<file path="src/rtl/rv_pkg.sv">
// Shared RISC-V core constants: load funct3 encodings and write-back source slots.
package rv_pkg;

    // Load size/sign encodings carried in funct3
    localparam logic [2:0] F3_LB  = 3'b000;
    localparam logic [2:0] F3_LH  = 3'b001;
    localparam logic [2:0] F3_LW  = 3'b010;
    localparam logic [2:0] F3_LD  = 3'b011;
    localparam logic [2:0] F3_LBU = 3'b100;
    localparam logic [2:0] F3_LHU = 3'b101;
    localparam logic [2:0] F3_LWU = 3'b110;

    // Write-back result source slots
    localparam int unsigned WB_SRC_ALU = 0;
    localparam int unsigned WB_SRC_MEM = 1;
    localparam int unsigned WB_SRC_PC4 = 2;
    localparam int unsigned WB_SRC_IMM = 3;

endpackage

</file>
<file path="src/rtl/wb_stage_load_fmt.sv">
// Combinational load-data aligner and sign/zero extender.
module load_fmt
    import rv_pkg::*;
#(
    parameter int unsigned XLEN = 32,
    parameter int unsigned LSBW = $clog2(XLEN/8)
) (
    input  logic [XLEN-1:0] i_word,
    input  logic [2:0]      i_funct3,
    input  logic [LSBW-1:0] i_addr_lsb,
    output logic [XLEN-1:0] o_data
);

    // Sub-access offsets: drop the address bits below the access size
    logic [LSBW-1:0] w_lsb_h;
    logic [LSBW-1:0] w_lsb_w;
    logic [7:0]      w_byte;
    logic [15:0]     w_half;
    logic [31:0]     w_word;

    assign w_lsb_h = i_addr_lsb & ~LSBW'(1);
    assign w_lsb_w = i_addr_lsb & ~LSBW'(3);
    assign w_byte  = 8'(i_word >> {i_addr_lsb, 3'b000});
    assign w_half  = 16'(i_word >> {w_lsb_h, 3'b000});
    assign w_word  = 32'(i_word >> {w_lsb_w, 3'b000});

    // Select and extend according to funct3; unknown encodings pass the raw word
    always_comb begin
        o_data = i_word;
        case (i_funct3)
            F3_LB:  o_data = XLEN'($signed(w_byte));
            F3_LBU: o_data = XLEN'(w_byte);
            F3_LH:  o_data = XLEN'($signed(w_half));
            F3_LHU: o_data = XLEN'(w_half);
            F3_LW:  o_data = XLEN'($signed(w_word));
            F3_LWU: o_data = (XLEN == 64) ? XLEN'(w_word) : i_word;
            F3_LD:  o_data = i_word;
            default: o_data = i_word;
        endcase
    end

endmodule

</file>
<file path="src/rtl/wb_stage.sv">
// Write-back stage: W register, result select, register-file write enable,
// retired-instruction counter and sticky illegal-select flag.
module wb_stage
    import rv_pkg::*;
#(
    parameter int unsigned XLEN = 32,
    parameter int unsigned NSRC = 4,
    parameter int unsigned SELW = $clog2(NSRC),
    parameter int unsigned CNTW = 64,
    parameter int unsigned LSBW = $clog2(XLEN/8)
) (
    input  logic               clk,
    input  logic               rst_n,
    input  logic               valid_M,
    input  logic               reg_write_M,
    input  logic [4:0]         rd_M,
    input  logic [SELW-1:0]    result_src_M,
    input  logic [2:0]         funct3_M,
    input  logic [LSBW-1:0]    addr_lsb_M,
    input  logic [NSRC*XLEN-1:0] src_data_M,
    input  logic               stall_W,
    input  logic               flush_W,
    output logic               valid_W,
    output logic [4:0]         rd_W,
    output logic               we_W,
    output logic [XLEN-1:0]    result_W,
    output logic [CNTW-1:0]    instret,
    output logic               sel_err
);

    logic                 r_valid;
    logic                 r_reg_write;
    logic [4:0]           r_rd;
    logic [SELW-1:0]      r_src;
    logic [2:0]           r_f3;
    logic [LSBW-1:0]      r_lsb;
    logic [NSRC*XLEN-1:0] r_data;
    logic [CNTW-1:0]      r_instret;
    logic                 r_sel_err;

    logic                 w_retire;
    logic                 w_sel_bad;
    logic [XLEN-1:0]      w_load;
    logic [XLEN-1:0]      w_result;

    // A flush overwrites W even under stall, so the resident instruction
    // leaves W on that edge and must retire then rather than be lost.
    assign w_retire  = r_valid & (~stall_W | flush_W);
    assign w_sel_bad = ({1'b0, r_src} >= (SELW+1)'(NSRC));

    // W register: flush inserts a zeroed bubble, stall holds, else capture M
    always_ff @(posedge clk or negedge rst_n) begin
        if (!rst_n) begin
            r_valid     <= 1'b0;
            r_reg_write <= 1'b0;
            r_rd        <= '0;
            r_src       <= '0;
            r_f3        <= '0;
            r_lsb       <= '0;
            r_data      <= '0;
        end else if (flush_W) begin
            r_valid     <= 1'b0;
            r_reg_write <= 1'b0;
            r_rd        <= '0;
            r_src       <= '0;
            r_f3        <= '0;
            r_lsb       <= '0;
            r_data      <= '0;
        end else if (!stall_W) begin
            r_valid     <= valid_M;
            r_reg_write <= reg_write_M;
            r_rd        <= rd_M;
            r_src       <= result_src_M;
            r_f3        <= funct3_M;
            r_lsb       <= addr_lsb_M;
            r_data      <= src_data_M;
        end
    end

    // Retire counter and sticky out-of-range select flag
    always_ff @(posedge clk or negedge rst_n) begin
        if (!rst_n) begin
            r_instret <= '0;
            r_sel_err <= 1'b0;
        end else if (w_retire) begin
            r_instret <= r_instret + CNTW'(1);
            if (w_sel_bad) begin
                r_sel_err <= 1'b1;
            end
        end
    end

    load_fmt #(
        .XLEN (XLEN),
        .LSBW (LSBW)
    ) u_load_fmt (
        .i_word     (r_data[WB_SRC_MEM*XLEN +: XLEN]),
        .i_funct3   (r_f3),
        .i_addr_lsb (r_lsb),
        .o_data     (w_load)
    );

    // Result mux: the memory slot goes through the load formatter, bad selects yield 0
    always_comb begin
        w_result = '0;
        for (int unsigned k = 0; k < NSRC; k++) begin
            if (r_src == SELW'(k)) begin
                w_result = (k == WB_SRC_MEM) ? w_load : r_data[k*XLEN +: XLEN];
            end
        end
    end

    assign valid_W  = r_valid;
    assign rd_W     = r_rd;
    assign we_W     = w_retire & r_reg_write & (r_rd != 5'd0);
    assign result_W = w_result;
    assign instret  = r_instret;
    assign sel_err  = r_sel_err;

endmodule

</file>
<file path="config.mk">
export PLATFORM = ihp-sg13g2
export DESIGN_NAME = wb_stage
export DESIGN_NICKNAME = d
export VERILOG_FILES = /design/src/rtl/rv_pkg.sv /design/src/rtl/wb_stage_load_fmt.sv /design/src/rtl/wb_stage.sv
export SDC_FILE = /design/constraint.sdc
export NUM_CORES = 1
export LEC_CHECK = 0
export BUFFER_PORTS_ARGS = -buffer_cell sg13g2_buf_4
export CAP_MARGIN = 20
export CORE_ASPECT_RATIO = 2
export CORE_MARGIN = 20
export CORE_UTILIZATION = 44
export CTS_BUF_LIST = sg13g2_buf_4
export DETAILED_ROUTE_END_ITERATION = 16
export GPL_ROUTABILITY_DRIVEN = 0
export GPL_TIMING_DRIVEN = 0
export PLACE_DENSITY_LB_ADDON = 0.15
export SETUP_SLACK_MARGIN = 0.5
export SYNTH_ARGS = -nofsm -noshare
export SYNTH_HDL_FRONTEND = slang
export SYNTH_SLANG_ARGS = --single-unit
</file>
<file path="constraint.sdc">
create_clock -name clk -period 3.2 [get_ports clk]
set_input_delay 0.16 -clock clk [delete_from_list [all_inputs] [get_ports clk]]
set_output_delay 0.16 -clock clk [all_outputs]
set_load 0.005 [all_outputs]
</file>
<file path="ihp-sg13g2_excerpts/config.mk">
# From ihp-sg13g2/config.mk (excerpt)
# The design's config.mk overrides what is set with ?=.
export DONT_USE_CELLS += \
sg13g2_lgcp_1 \
sg13g2_sighold \
sg13g2_slgcp_1 \
sg13g2_dfrbp_2
export CORE_MARGIN ?= 17.5
export PLACE_DENSITY ?= 0.65
export MIN_ROUTING_LAYER    ?= Metal2
export MAX_ROUTING_LAYER    ?= Metal5
</file>
<file path="ihp-sg13g2_excerpts/tech.lef">
# From ihp-sg13g2/lef/sg13g2_tech.lef (excerpt)
LAYER Metal1
  TYPE ROUTING ;
  DIRECTION HORIZONTAL ;
  PITCH 0.42 ;
  WIDTH 0.16 ;
END Metal1
LAYER Metal2
  TYPE ROUTING ;
  DIRECTION VERTICAL ;
  PITCH 0.48 ;
  WIDTH 0.20 ;
END Metal2
LAYER Metal3
  TYPE ROUTING ;
  DIRECTION HORIZONTAL ;
  PITCH 0.42 ;
  WIDTH 0.20 ;
END Metal3
LAYER Metal4
  TYPE ROUTING ;
  DIRECTION VERTICAL ;
  PITCH 0.48 ;
  WIDTH 0.20 ;
END Metal4
LAYER Metal5
  TYPE ROUTING ;
  DIRECTION HORIZONTAL ;
  PITCH 0.42 ;
  WIDTH 0.20 ;
END Metal5
# From ihp-sg13g2/lef/sg13g2_stdcell.lef (excerpt)
SITE CoreSite
  CLASS CORE ;
  SIZE 0.48 BY 3.78 ;
END CoreSite
</file>
<file path="ihp-sg13g2_excerpts/setRC.tcl">
# From ihp-sg13g2/setRC.tcl (excerpt)
# Resistance in kohm and capacitance in pF, per um of wire. Final timing uses extracted values instead.
set_layer_rc -layer Metal2 -resistance 2.53519E-03 -capacitance 1.69121E-04
set_layer_rc -layer Metal3 -resistance 1.54329E-03 -capacitance 1.82832E-04
set_layer_rc -layer Metal4 -resistance 6.31424E-04 -capacitance 1.66454E-04
set_layer_rc -layer Metal5 -resistance 6.84051E-04 -capacitance 8.57431E-05
set_wire_rc -signal -resistance 2.07259E-03 -capacitance 1.73072E-04
set_wire_rc -clock -resistance 2.48603E-03 -capacitance 1.44812E-04
</file>
<file path="ihp-sg13g2_excerpts/cells.lib">
/* An excerpt, not the whole library; the values are those that the flow read. It holds, for a
   selection of cell families, the type with the most instances after synthesis of the first run. It
   also covers part of the worst setup path after layout of the first run. Some of that path's arcs
   have their delay table, in full. Where several tables fit an arc's edges, the slowest sets its
   delay; tables that set no delay on this path are left out. Everything else is left out. */
/* ihp-sg13g2/lib/sg13g2_stdcell_typ_1p20V_25C.lib */
library (sg13g2_stdcell_typ_1p20V_25C) {
  delay_model : table_lookup;
  capacitive_load_unit (1,pf);
  leakage_power_unit : "1pW";
  time_unit : "1ns";
  voltage_unit : "1V";
  nom_temperature : 25;
  nom_voltage : 1.2;
  operating_conditions (sg13g2_stdcell_typ_1p20V_25C) {
    process : 1;
    temperature : 25;
    voltage : 1.2;
  }
  lu_table_template (TIMING_DELAY_7x7ds1) {
    variable_1 : input_net_transition;
    variable_2 : total_output_net_capacitance;
  }
  cell (sg13g2_a21oi_1) {
    area : 9.072;
    cell_leakage_power : 114.477;
    pin (Y) {
      direction : "output";
      function : "!((A1*A2)+B1)";
    }
    pin (A1) {
      direction : "input";
      capacitance : 0.00301392;
    }
    pin (A2) {
      direction : "input";
      capacitance : 0.00304949;
    }
    pin (B1) {
      direction : "input";
      capacitance : 0.00287829;
    }
  }
  cell (sg13g2_a221oi_1) {
    area : 14.5152;
    pin (Y) {
      direction : "output";
      function : "!((A1*A2)+(B1*B2)+C1)";
      timing () {
        related_pin : "A1";
        timing_sense : negative_unate;
        timing_type : combinational;
        when : "(A2 * !B1 * !B2 * !C1)";
        cell_fall (TIMING_DELAY_7x7ds1) {
          index_1 ("0.0186, 0.0966, 0.174, 0.3294, 0.6408, 1.263, 2.5074");
          index_2 ("0.001, 0.0234, 0.039, 0.0648, 0.108, 0.18, 0.3");
          values ( \
            "0.0513112, 0.151401, 0.216943, 0.323935, 0.502083, 0.797444, 1.28912", \
            "0.0874307, 0.193523, 0.25923, 0.36619, 0.54412, 0.839857, 1.33134", \
            "0.111719, 0.232021, 0.300224, 0.408135, 0.586031, 0.881494, 1.37388", \
            "0.147314, 0.294523, 0.372509, 0.488092, 0.669152, 0.964636, 1.45568", \
            "0.197578, 0.389442, 0.485829, 0.623048, 0.824796, 1.13196, 1.62447", \
            "0.264848, 0.524419, 0.650969, 0.827479, 1.07415, 1.42764, 1.95458", \
            "0.351872, 0.70733, 0.880998, 1.11602, 1.44133, 1.88687, 2.51316" \
          );
        }
      }
    }
    pin (A1) {
      direction : "input";
      capacitance : 0.00296655;
    }
    pin (A2) {
      direction : "input";
      capacitance : 0.00300247;
    }
    pin (B1) {
      direction : "input";
      capacitance : 0.00292453;
    }
    pin (B2) {
      direction : "input";
      capacitance : 0.00302059;
    }
    pin (C1) {
      direction : "input";
      capacitance : 0.0028559;
    }
  }
  cell (sg13g2_buf_4) {
    area : 14.5152;
    pin (X) {
      direction : "output";
      function : "A";
      timing () {
        related_pin : "A";
        timing_sense : positive_unate;
        timing_type : combinational;
        cell_fall (TIMING_DELAY_7x7ds1) {
          index_1 ("0.0186, 0.0966, 0.174, 0.3294, 0.6408, 1.263, 2.5074");
          index_2 ("0.001, 0.0936, 0.156, 0.2592, 0.432, 0.72, 1.2");
          values ( \
            "0.0624446, 0.126646, 0.162059, 0.219971, 0.3164, 0.47678, 0.744084", \
            "0.0998451, 0.165055, 0.200625, 0.258456, 0.354944, 0.515315, 0.782426", \
            "0.124525, 0.191821, 0.227359, 0.285247, 0.381483, 0.541902, 0.809068", \
            "0.159644, 0.231784, 0.267445, 0.325087, 0.421314, 0.581694, 0.848629", \
            "0.206049, 0.287523, 0.324136, 0.381138, 0.476863, 0.636349, 0.903047", \
            "0.260422, 0.356317, 0.393672, 0.451581, 0.546171, 0.704788, 0.970741", \
            "0.316414, 0.433542, 0.476436, 0.536923, 0.632485, 0.792146, 1.05667" \
          );
        }
      }
    }
    pin (A) {
      direction : "input";
      capacitance : 0.00370215;
    }
  }
  cell (sg13g2_dfrbpq_1) {
    area : 48.9888;
    cell_leakage_power : 510.516;
    pin (Q) {
      direction : "output";
      function : "IQ";
    }
    pin (CLK) {
      direction : "input";
      capacitance : 0.00276968;
    }
    pin (D) {
      direction : "input";
      capacitance : 0.00141962;
    }
    pin (RESET_B) {
      direction : "input";
      capacitance : 0.00508666;
    }
    ff (IQ,IQN) {
      clear : "RESET_B'";
      clocked_on : "CLK";
      next_state : "D";
    }
  }
  cell (sg13g2_nand2_1) {
    area : 7.2576;
    cell_leakage_power : 81.2456;
    pin (Y) {
      direction : "output";
      function : "!(A*B)";
    }
    pin (A) {
      direction : "input";
      capacitance : 0.00288593;
    }
    pin (B) {
      direction : "input";
      capacitance : 0.00297812;
    }
  }
}
</file>
After elaboration in Yosys (flattened, before gate mapping). Index checks and enable logic that the tools add are counted. Widths: inputs -> output; s select.

Output and inout bits: 104. Register bits: 206.

Bitwise operators: 5. Shift-type cells: 2. Multiplexer cells: 19. Reductions and logical operators: 3. Eq/ne operators: 7. Add/subtract/negate cells: 1.

Operators by type and width (count): $mux 128 (2); $mux 32 (4); $pmux 32 s4 (1); $add 64x1->64 const B (1); $shr 32x5->16 (1); $shr 32x5->8 (1); $mux 5 (2); $mux 2 (4); $eq 3x3->1 const B (2); $mux 3 (2); $reduce_bool 5->1 (1); $eq 2x2->1 const B (2); $mux 1 (4); $and 1x1->1 (3); $eq 3x1->1 const B (1); $logic_not 3->1 (1); $eq 2x1->1 const B (1); $logic_not 2->1 (1); $ne 2x1->1 const B (1); $not 1->1 (1); $or 1x1->1 (1).

Longest topological paths before layout. Gate-level depths: netlist of the first run.

Word-level depth: 5. Mapped depth: 9. Depth with buffers taken out: 5.

Modules after synthesis. From an unflattened synthesis of the first run, not the netlist that was laid out.

Cell total of the unflattened synthesis: 1060. Area total of the unflattened synthesis: 18952.6 µm².

By module, submodules not included: wb_stage (area each 17753.9 µm², cells an instance 937, seq. area each 10091.7 µm², times used 1); load_fmt (area each 1198.7 µm², cells an instance 123, seq. area each 0.0 µm², times used 1).

Worst setup path before layout of the first run. Ideal clock, no wire load.

Path type: flip-flop to flip-flop. From: reg r_instret[14], in the netlist instret[14]. To: reg r_instret[62], in the netlist instret[62]. Required time: 3.073 ns. Arrival: 1.151 ns. Clock period less this slack: 1.278 ns. Library setup time: 0.127 ns. Slack: 1.922 ns. Stages on the path, launching flop included: 8. Cells stage by stage: dfrbpq_1 nand4_1 nor4_2 nand4_1 buf_4 buf_16 nor3_2 xnor2_1.

Longest elaborated chain between the ends: 1.

RTL lines: from (decl) (line wb_stage.sv:38) `logic [CNTW-1:0] r_instret;`; from (signal assigned) (line wb_stage.sv:86) `r_instret <= r_instret + CNTW'(1);`; $add 64x1->64 (line wb_stage.sv:86).

Every way passes these cells. A chain may end at the register's enable or synchronous reset.

Worst setup path after layout of the first run.
From: reg r_src[0]. To: out result_W[21].

Longest elaborated chain between the ends: 5.

RTL lines: from (decl) (line wb_stage.sv:34) `logic [SELW-1:0] r_src;`; from (signal assigned) (line wb_stage.sv:73) `r_src <= result_src_M;`; $logic_not 2->1 (line wb_stage.sv:107) `if (r_src == SELW'(k)) begin`; $mux 32 (3 in series) (line wb_stage.sv:107); $mux 32 (*) (line wb_stage.sv:107); to (decl) (line wb_stage.sv:26) `output logic [XLEN-1:0] result_W,`.

Mark *: on every way between the ends. The rest lies on a longest branch, timed or not.

The excerpt's cells in the synthesized netlist of the first run.
Cells by type: dfrbpq_1 (count 206, area of all instances 10091.7 µm²); nand2_1 (count 176, area of all instances 1277.3 µm²); a21oi_1 (count 175, area of all instances 1587.6 µm²); a221oi_1 (count 37, area of all instances 537.1 µm²); buf_4 (count 2, area of all instances 29.0 µm²); types not in the excerpt (29) (count 533, area of all instances 5323.0 µm²); total (count 1129, area of all instances 18845.7 µm²).

Slew, load and delay along the final worst setup path of the first run. Extracted parasitics: loads include the wires, and delays are computed at the effective capacitance, not at the whole load.

Path type: flip-flop to output port. Launch clock arrival: 0.3803 ns.

Arc by arc: dfrbpq_1 (pins CLK -> Q, edges rise -> rise, input wire delay 0.0000 ns, input transition 0.0530 ns, fanout 1, output load 0.0040 pF, cell delay 0.1816 ns, output arrival 0.5618 ns); buf_2 (pins A -> X, edges rise -> rise, input wire delay 0.0000 ns, input transition 0.0278 ns, fanout 6, output load 0.0312 pF, cell delay 0.1064 ns, output arrival 0.6683 ns); nand2b_1 (pins B -> Y, edges rise -> fall, input wire delay 0.0005 ns, input transition 0.0729 ns, fanout 1, output load 0.0029 pF, cell delay 0.0629 ns, output arrival 0.7317 ns); buf_1 (pins A -> X, edges fall -> fall, input wire delay 0.0000 ns, input transition 0.0367 ns, fanout 2, output load 0.0169 pF, cell delay 0.0996 ns, output arrival 0.8313 ns); buf_1 (pins A -> X, edges fall -> fall, input wire delay 0.0002 ns, input transition 0.0609 ns, fanout 8, output load 0.0534 pF, cell delay 0.1926 ns, output arrival 1.0240 ns); a21oi_1 (pins B1 -> Y, edges fall -> rise, input wire delay 0.0001 ns, input transition 0.1696 ns, fanout 7, output load 0.0386 pF, cell delay 0.3334 ns, output arrival 1.3576 ns); buf_1 (pins A -> X, edges rise -> rise, input wire delay 0.0013 ns, input transition 0.3400 ns, fanout 3, output load 0.0192 pF, cell delay 0.1910 ns, output arrival 1.5499 ns); buf_1 (pins A -> X, edges rise -> rise, input wire delay 0.0002 ns, input transition 0.0905 ns, fanout 8, output load 0.0388 pF, cell delay 0.1889 ns, output arrival 1.7389 ns); a221oi_1 (pins A1 -> Y, edges rise -> fall, input wire delay 0.0004 ns, input transition 0.1632 ns, fanout 1, output load 0.0087 pF, cell delay 0.1487 ns, output arrival 1.8880 ns); buf_4 (pins A -> X, edges fall -> fall, input wire delay 0.0001 ns, input transition 0.1164 ns, fanout 1, output load 0.0087 pF, cell delay 0.1116 ns, output arrival 1.9998 ns).

Arrival: 1.9999 ns. Required time: 3.0400 ns. Slack: 1.0401 ns.

==> results of run 1 <==
==> critical path, stage by stage (launching register included) <==
cell and delay [ns]:
dfrbpq_1 0.18, buf_2 0.11, nand2b_1 0.06, buf_1 0.10, buf_1 0.19, a21oi_1 0.33, buf_1 0.19, buf_1 0.19
a221oi_1 0.15, buf_4 0.11
==> sequential cells by signal (all words and copies together), names as in the netlist <==
signal	flops
instret	64
r_data	128
r_f3	3
r_lsb	2
r_reg_write	1
r_src	2
rd_W	5
valid_W	1
==> cell type report <==
type,instances,area (um2)
buffer,89,728
clock buffer,41,595
clock inverter,19,109
fill,2120,15700
inverter,24,131
multi-input combinational,809,7890
sequential,206,10100
tie,1,7.26
timing repair buffer,491,6640
==> power groups by stage <==
stage | clock network (uW) | logic (uW) | registers [uW]
after floorplan | 0 | 211 | 3670
after global placement | 0 | 499 | 3700
final | 1100 | 667 | 3650
after global routing | 1210 | 717 | 3650
after CTS | 1100 | 663 | 3650
after detailed placement | 0 | 547 | 3690
==> cell families (layout without fill, tap and decap cells) <==
logic type / count (synthesis) / count (layout) / share of synthesized area
simple gates: 499 / 499 / 0.233
compound gates: 242 / 242 / 0.130
flops: 206 / 206 / 0.535
buf+inv: 113 / 664 / 0.0455
xor+xnor: 64 / 64 / 0.0493
mux: 4 / 4 / 0.00597
other cells: 1 / 1 / 0.000385
==> worst paths after layout <==
kind / from / endpoint / slack, ns / depth (start not counted)
min reg2reg: instret[63]$_DFFE_PN0P_ / instret[63]$_DFFE_PN0P_ / 0.29 / 1
max: r_src[0]$_DFFE_PN0P_ / result_W[21] / 1.04 / 9
max reg2reg: instret[14]$_DFFE_PN0P_ / instret[57]$_DFFE_PN0P_ / 1.36 / 8
max in group asynchronous: rst_n / r_data[75]$_DFFE_PN0P_ / 1.95 / 6
min: funct3_M[0] / r_f3[0]$_DFFE_PN0P_ / 0.06 / 3
min in group asynchronous: rst_n / rd_W[2]$_DFFE_PN0P_ / 0.32 / 3
==> cells in the mapped netlist <==
master      n  area [um2]
a21o_1      9         114
a21oi_1   175        1590
a221oi_1   37         537
a22oi_1    12         130
and2_1     13         118
and3_1      8         102
and4_1      5        72.6
buf_1      78         566
buf_16      1        45.4
buf_2       7        63.5
buf_4       2        29.0
buf_8       1        23.6
dfrbpq_1  206       10100
inv_1      24         131
mux2_1      2        36.3
mux4_1      2        76.2
nand2_1   176        1280
nand2_2     1        10.9
nand2b_1  147        1330
nand3_1    20         181
nand4_1    16         174
nor2_1     22         160
nor2b_1    58         526
nor3_1     12         109
nor3_2      7         114
nor4_1      5        54.4
nor4_2      6         131
o21ai_1     9        81.6
or2_1       1        9.07
or2_2       1        10.9
or3_1       1        12.7
tielo       1        7.26
xnor2_1    37         537
xor2_1     27         392
==> repair_timing <==
item | CTS | global route
setup endpoints to repair | 0 | 0
setup buffers | 0 | 0
endpoints found under the hold margin | 141 | 2
hold buffers | 141 | 1
==> layer usage <==
metal   vias to the layer above  share of wire  GRT usage
Metal1                     5067              -          -
Metal5                        -        0.00066          0
Metal2                     4838           0.54      0.325
Metal4                        6          0.082     0.0161
Metal3                      409           0.38      0.154
==> per-stage QoR <==
stage | cells | setup WS, ns | area (um2)
floorplan | 1129 | 1.92 | 18800
global placement | 1375 | 1.42 | 22400
detailed placement | 1478 | 1.38 | 23200
CTS | 1679 | 1.03 | 26200
global route | 1680 | 0.882 | 26200
finish | 1680 | 1.04 | 26200
==> flow_metrics.tcl, run 1 <==
set metrics [dict create \
    drv_slew 0 \
    seqPwrFrac 0.673 \
    power_density_mw_per_mm2 207 \
    dr_wl_metal3_um 21000 \
    synth_nets 1275 \
    p_int_uw 4450 \
    setup_viol 0 \
    grt_pass1_vias 10300 \
    status "completed" \
    crit_fanout 8 \
    yosys_warnings 1 \
    drive_above_1_share 0.188 \
    power.total_uw 5420 \
    relSlewSlack 0.856 \
    whs_ns 0.0556 \
    syn_inst 1129 \
    worstMarginPinSlew_ns 0.360 \
    critPathLaunchType "flop" \
    rsz0062_at_grt "false" \
    path_clk_slew_ns 0.05 \
    antenna_left 0 \
    switchingPower_uw 964 \
    wire_per_inst_um 33.2 \
    power_frac_clock 0.204 \
    drt_wl_total_um 55800 \
    grt.total_usage 0.119 \
    dieArea_mm2 0.0620 \
    num_io_pins 250 \
    clock_sinks 206 \
    port_buffers 246 \
    start_util 0.450 \
    min_period_ns 2.16 \
    comb_power_share 0.123 \
    grt_max_degree 9 \
    yosys_register_bits 206 \
    grt_pass1_wl_um 81300 \
    tap_cells 0 \
    ys_seq_area_frac 0.535 \
    utilization 0.625 \
    most-common-layout-cells "buf_4 (289), dfrbpq_1 (206), buf_1 (181)" \
    viasPerCell 6.14 \
    insertion_delay_ns 0.37 \
    drv_fanout 0 \
    yosysUniqueCellTypes 34 \
    cp.arrival_ns 2.00 \
    final_common_cell "buf_4" \
    die_h_um 333 \
    setup_tns_ns 0 \
    rows 76 \
    peakVddDrop_uv 4060 \
    p_sw_frac 0.178 \
    critPathRequiredTime_ns 3.04 \
    worstSetupPathType "reg2out" \
    cellLeakagePower_uw 1.18 \
    maxCapViolCount 0 \
    cts_buffers 41 \
    cts_buffer_depth 3 \
    hold_class "in2reg" \
    antenna_cells 0 \
    fp.dieW_um 186 \
    min_period_over_period 0.675 \
    cts_resized 0 \
    drt_first_pass_iters 5 \
    core_area_mm2 0.0419 \
    ctsRootBufferMaster "buf_4" \
    antenna_found_initial 0 \
    fin_nets 1809 \
    cts_tree "done" \
    max_freq_mhz 463 \
    drc_errors 0 \
    skew_ns 0.0203 \
    area_growth_pct 39.0 \
    hold_viol_final 0 \
    hpwlAfterDp_um 45000 \
    avgSynthCellArea_um2 16.7 \
    vias 10300 \
    route.metal4.wl_um 4570 \
    netlist_area_mm2 0.0188 \
    cts-htree-levels 3 \
    end_kind "output pin" \
    drt_first_iter_violations 790 \
    metal2_length_um 30200 \
    overflow 0 \
]
Power figures use the tool's default switching activity.
==> run 2, diff against run 1 <==
Clock period 3.2 ns to 2.2 ns, I/O delays scaled along.
==> flow_metrics.tcl, run 2 (synthesis results as in run 1) <==
set metrics [dict create \
    status "completed" \
    port_buffers 246 \
    start_util 0.450 \
    cellLeakagePower_uw 1.16 \
    power_frac_clock 0.203 \
    grt_pass1_vias 10400 \
    busiest_layer "Metal2" \
    clock_sinks 206 \
    overflow 0 \
    dp.cells 1478 \
    insertion_delay_ns 0.37 \
    top_register "r_data" \
    grt_use_metal4 0.0181 \
    most-common-layout-cells "buf_4 (302), dfrbpq_1 (203), nand2_1 (175)" \
    grt.total_usage 0.120 \
    comb_power_share 0.129 \
    drt_first_pass_iters 5 \
    worstMarginPinSlew_ns 0.359 \
    cp.arrival_ns 1.54 \
    setup_viol 0 \
    setup_tns_ns 0 \
    r2r_cells 9 \
    hold_class "in2reg" \
    hold_path_depth 4 \
    max_freq_mhz 607 \
    instances_no_fill 1703 \
    r2r_slack_ns 0.60 \
    num_io_pins 250 \
    hold-path-endpoint "r_data[61]$_DFFE_PN0P_" \
    cts_tree "done" \
    critPathSlowestCell "a221oi_1" \
    dieArea_mm2 0.0620 \
    cts-htree-levels 3 \
    min_period_over_period 0.749 \
    largest_register_ffs 128 \
    drive_above_1_share 0.218 \
    area_growth_pct 42.7 \
    switchingPower_uw 1420 \
    cts_buffer_depth 3 \
    final_common_cell "buf_4" \
    drt_first_iter_violations 700 \
    min_period_ns 1.65 \
    rows 76 \
    viasPerCell 6.17 \
    wire_per_inst_um 33.2 \
    worstSetupPathType "reg2out" \
    ctsRootBufferMaster "buf_4" \
    drt_wl_total_um 56500 \
    rsz0062_at_grt "true" \
    antenna_found_initial 0 \
    seqPwrFrac 0.668 \
    critPathRequiredTime_ns 2.09 \
    antenna_cells 0 \
    grt_max_degree 9 \
    die_h_um 333 \
    crit_chain "buf_2 > nand2b_1 > buf_2 > buf_8 > a21oi_2 > buf_8 > buf_4 > a221oi_1 > buf_4" \
    critPathLaunchType "flop" \
    hold_start "stall_W" \
    vias 10500 \
    cpPeakStageDelay_ns 0.22 \
    hold_viol_final 0 \
    timing.rr.end "instret[62]$_DFFE_PN0P_" \
    power_density_mw_per_mm2 295 \
    path_clk_slew_ns 0.05 \
    metal2_usage 0.325 \
    crit_fanout 8 \
    drv_slew 0 \
    grt_use_metal3 0.155 \
    peakVddDrop_uv 5600 \
    fp.dieW_um 186 \
    core_area_mm2 0.0419 \
    drv_fanout 0 \
    maxCapViolCount 0 \
    skew_ns 0.0173 \
    power.total_uw 7940 \
    tap_cells 0 \
    end_kind "output pin" \
    drc_errors 0 \
    antenna_left 0 \
    r2r_start "instret[14]$_DFFE_PN0P_" \
    cts_buffers 41 \
    grt_pass1_wl_um 81700 \
    p_sw_frac 0.179 \
    hpwlAfterDp_um 45000 \
    relSlewSlack 0.857 \
    p_int_uw 6520 \
    fin_nets 1832 \
]
-- run 2: changes by cell type in the layout (fill, tap and decap cells not counted), sizes merged --
cell         previous run  this run
buf                   479       491
dlygate4sd3           142       153
-- run 2: repair_timing --
action	CTS	global route
setup buffers	3	9
pin swaps	8	16
setup endpoints to repair	40	37
hold buffers	152	1
hold endpoints to repair	142	1
resized for setup	41	49
-- run 2: routing by layer --
layer   routed length [um]  vias to the layer above
Metal4                5020                        9
Metal5                  36                        -
Metal2               30300                     4937
Metal1                   -                     5109
Metal3               21200                      449
-- run 2: layout make-up --
class | instances | area (um2)
plain buffers | 89 | 858
clock buffers | 41 | 595
clock inverters | 19 | 109
repair buffers | 514 | 7150
inverters | 24 | 132
tie cells | 1 | 7.26
fillers | 2073 | 15000
flip-flops and latches | 206 | 10100
multi-input cells | 809 | 7940
-- run 2: how the worst max path moves through the flow --
stage / from / end / slack [ns] / depth (start not counted)
global route: r_lsb[1]$_DFFE_PN0P_ / result_W[9] / 0.44 / 8
global placement: rst_n / r_data[44]$_DFFE_PN0P_ / 0.47 / 1
CTS: r_src[1]$_DFFE_PN0P_ / result_W[22] / 0.49 / 9
detailed placement: instret[14]$_DFFE_PN0P_ / instret[58]$_DFFE_PN0P_ / 0.38 / 8
finish: r_src[1]$_DFFE_PN0P_ / result_W[23] / 0.55 / 9
floorplan: instret[14]$_DFFE_PN0P_ / instret[62]$_DFFE_PN0P_ / 0.92 / 7
-- run 2: power by group through the flow --
stage / Combinational, uW / Sequential (uW) / Clock, uW
floorplan: 307 / 5340 / 0
global placement: 726 / 5380 / 0
detailed placement: 796 / 5370 / 0
CTS: 990 / 5310 / 1600
global route: 1100 / 5320 / 1760
finish: 1030 / 5310 / 1610
-- run 2: worst max-delay path: cells and delay by family, from the launching register on --
family	cells	cell delay, ns
buffers and inverters	6	0.61
DFF	1	0.19
AOI/OAI and AO/OA	2	0.28
and+or+nand+nor	1	0.08
-- run 2: metrics by stage --
stage	area (um2)	utilization	setup WS (ns)	hold WS, ns
after CTS	26500	0.633	0.488	0.0168
after global routing	26900	0.641	0.437	0.0965
after floorplan	18800	-	0.922	0.207
after global placement	22400	0.535	0.467	0.272
final	26900	0.641	0.553	0.130
after detailed placement	23200	0.553	0.384	0.281
==> run 3, diff against run 2 <==
Clock period 2.2 ns to 1.45 ns, I/O delays scaled along.
==> flow_metrics.tcl, run 3 (synthesis results as in run 1) <==
set metrics [dict create \
    area_growth_pct 51.2 \
    dr_wl_metal3_um 23100 \
    min_period_over_period 1.22 \
    cts_buffers 42 \
    whs_ns 0.0439 \
    critPathSlowestCell "a221oi_1" \
    critPathRequiredTime_ns 1.38 \
    grt_pass1_wl_um 84300 \
    crit_fanout 2 \
    clock_sinks 206 \
    timing.final.ws_setup_ns -0.315 \
    drt_wl_total_um 58500 \
    rows 76 \
    maxCapViolCount 0 \
    dpl_worst_slack_ns -0.341 \
    min_period_ns 1.77 \
    status "finished with violations" \
    die_h_um 333 \
    cts_tree "done" \
    metal2_length_um 31100 \
    largest_register_ffs 128 \
    relSlewSlack 0.855 \
    port_buffers 246 \
    power_density_mw_per_mm2 439 \
    core_area_mm2 0.0419 \
    fp.dieW_um 186 \
    vias 10700 \
    grt_pass1_vias 10900 \
    antenna_cells 0 \
    insertion_delay_ns 0.39 \
    dieArea_mm2 0.0620 \
    violations "negative setup slack" \
    tap_cells 0 \
    hold_class "in2reg" \
    cts_buffer_depth 3 \
    wire_per_inst_um 32.6 \
    skew_ns 0.0205 \
    drt_first_pass_iters 4 \
    drc_errors 0 \
    overflow 0 \
    fin_nets 1915 \
    most-common-layout-cells "buf_4 (308), buf_1 (185), dfrbpq_1 (178)" \
    hpwlAfterDp_um 44800 \
    cts-htree-levels 3 \
    cellLeakagePower_uw 1.09 \
    start_util 0.450 \
    drt_first_iter_violations 638 \
    top_register "r_data" \
    route.metal4.wl_um 4330 \
    num_io_pins 250 \
    power.total_uw 12500 \
    antenna_found_initial 0 \
    path_clk_slew_ns 0.05 \
    cp.arrival_ns 1.69 \
    crit_chain "buf_8 > mux4_1 > a21oi_2 > buf_8 > buf_2 > a221oi_1 > buf_4" \
    drv_slew 0 \
    max_freq_mhz 566 \
    worstSetupPathType "reg2out" \
    worstMarginPinSlew_ns 0.364 \
    end_kind "output pin" \
    cpPeakStageDelay_ns 0.31 \
    critPathLaunchType "flop" \
    drv_fanout 0 \
    drive_above_1_share 0.281 \
    setup_viol 38 \
    rsz0062_at_grt "true" \
    viasPerCell 5.97 \
    worst_path_most_repeated_cell "buf_8" \
    grt_max_degree 11 \
    ctsRootBufferMaster "buf_4" \
    peakVddDrop_uv 7160 \
    antenna_left 0 \
    grt.total_usage 0.124 \
    hold_viol_final 0 \
    final_common_cell "buf_4" \
]
[run 3: cell types whose count changed in the layout (fill, tap and decap cells not counted), sizes merged]
cell	previous run	this run
buf	491	587
inv	43	44
dlygate4sd3	153	147
[run 3: per-stage QoR]
| step | TNS, ns | utilization | cell area (um2) | instances |
|---|---|---|---|---|
| after floorplan | 0 | - | 19000 | 1129 |
| after CTS | -7.63 | 0.667 | 28000 | 1762 |
| final | -7.15 | 0.680 | 28500 | 1794 |
| after global routing | -11.24 | 0.680 | 28500 | 1794 |
| after global placement | -41.69 | 0.538 | 22600 | 1375 |
| after detailed placement | -5.19 | 0.556 | 23300 | 1479 |
[run 3: power breakdown]
group	switching, uW	internal [uW]	total [uW]
logic	724	958	1680
registers	107	7930	8030
clock network	1480	1300	2780
total	2310	10200	12500
[run 3: worst paths after layout]
check                                        start                 endpoint  slack, ns  cells after the start
max                           r_lsb[1]$_DFFE_PN0P_             result_W[25]      -0.32                      7
min                                        flush_W    r_data[1]$_DFFE_PN0P_       0.04                      4
max reg2reg                instret[18]$_DFFE_PN0P_  instret[49]$_DFFE_PN0P_      -0.05                     10
min reg2reg                 r_data[27]$_DFFE_PN0P_   r_data[27]$_DFFE_PN0P_       0.30                      2
max in group asynchronous                    rst_n  instret[46]$_DFFE_PN0P_       0.58                      6
min in group asynchronous                    rst_n   r_data[46]$_DFFE_PN0P_       0.33                      3
[run 3: critical path, delay by kind of cell (launching register included)]
family / cells / cell delay, ns
AO/OA/AOI/OAI: 2 / 0.44
multiplexers: 1 / 0.21
flip-flops: 1 / 0.19
buffers and inverters: 4 / 0.46
[run 3: timing repair]
| item | CTS | global route |
|---|---|---|
| endpoints found under the hold margin | 142 | 0 |
| setup buffers | 67 | 31 |
| pin swaps | 51 | 47 |
| endpoints found under the setup margin | 121 | 157 |
| resized for setup | 149 | 46 |
| hold buffers | 147 | 0 |
[run 3: per-layer routing]
layer   part of all wire  up-vias  track usage
Metal3              0.39      383        0.171
Metal1                 -     5287            -
Metal2              0.53     5032        0.324
Metal4             0.074        0       0.0165
Metal5                 0        -            0
[run 3: cell type report]
| class | count | area, um2 |
|---|---|---|
| Timing Repair Buffer | 596 | 8260 |
| Buffer | 89 | 967 |
| Multi-Input combinational cell | 809 | 8130 |
| Inverter | 24 | 138 |
| Sequential cell | 206 | 10100 |
| Clock buffer | 49 | 711 |
| Tie cell | 1 | 7.26 |
| Clock inverter | 20 | 131 |
| Fill cell | 1987 | 13400 |
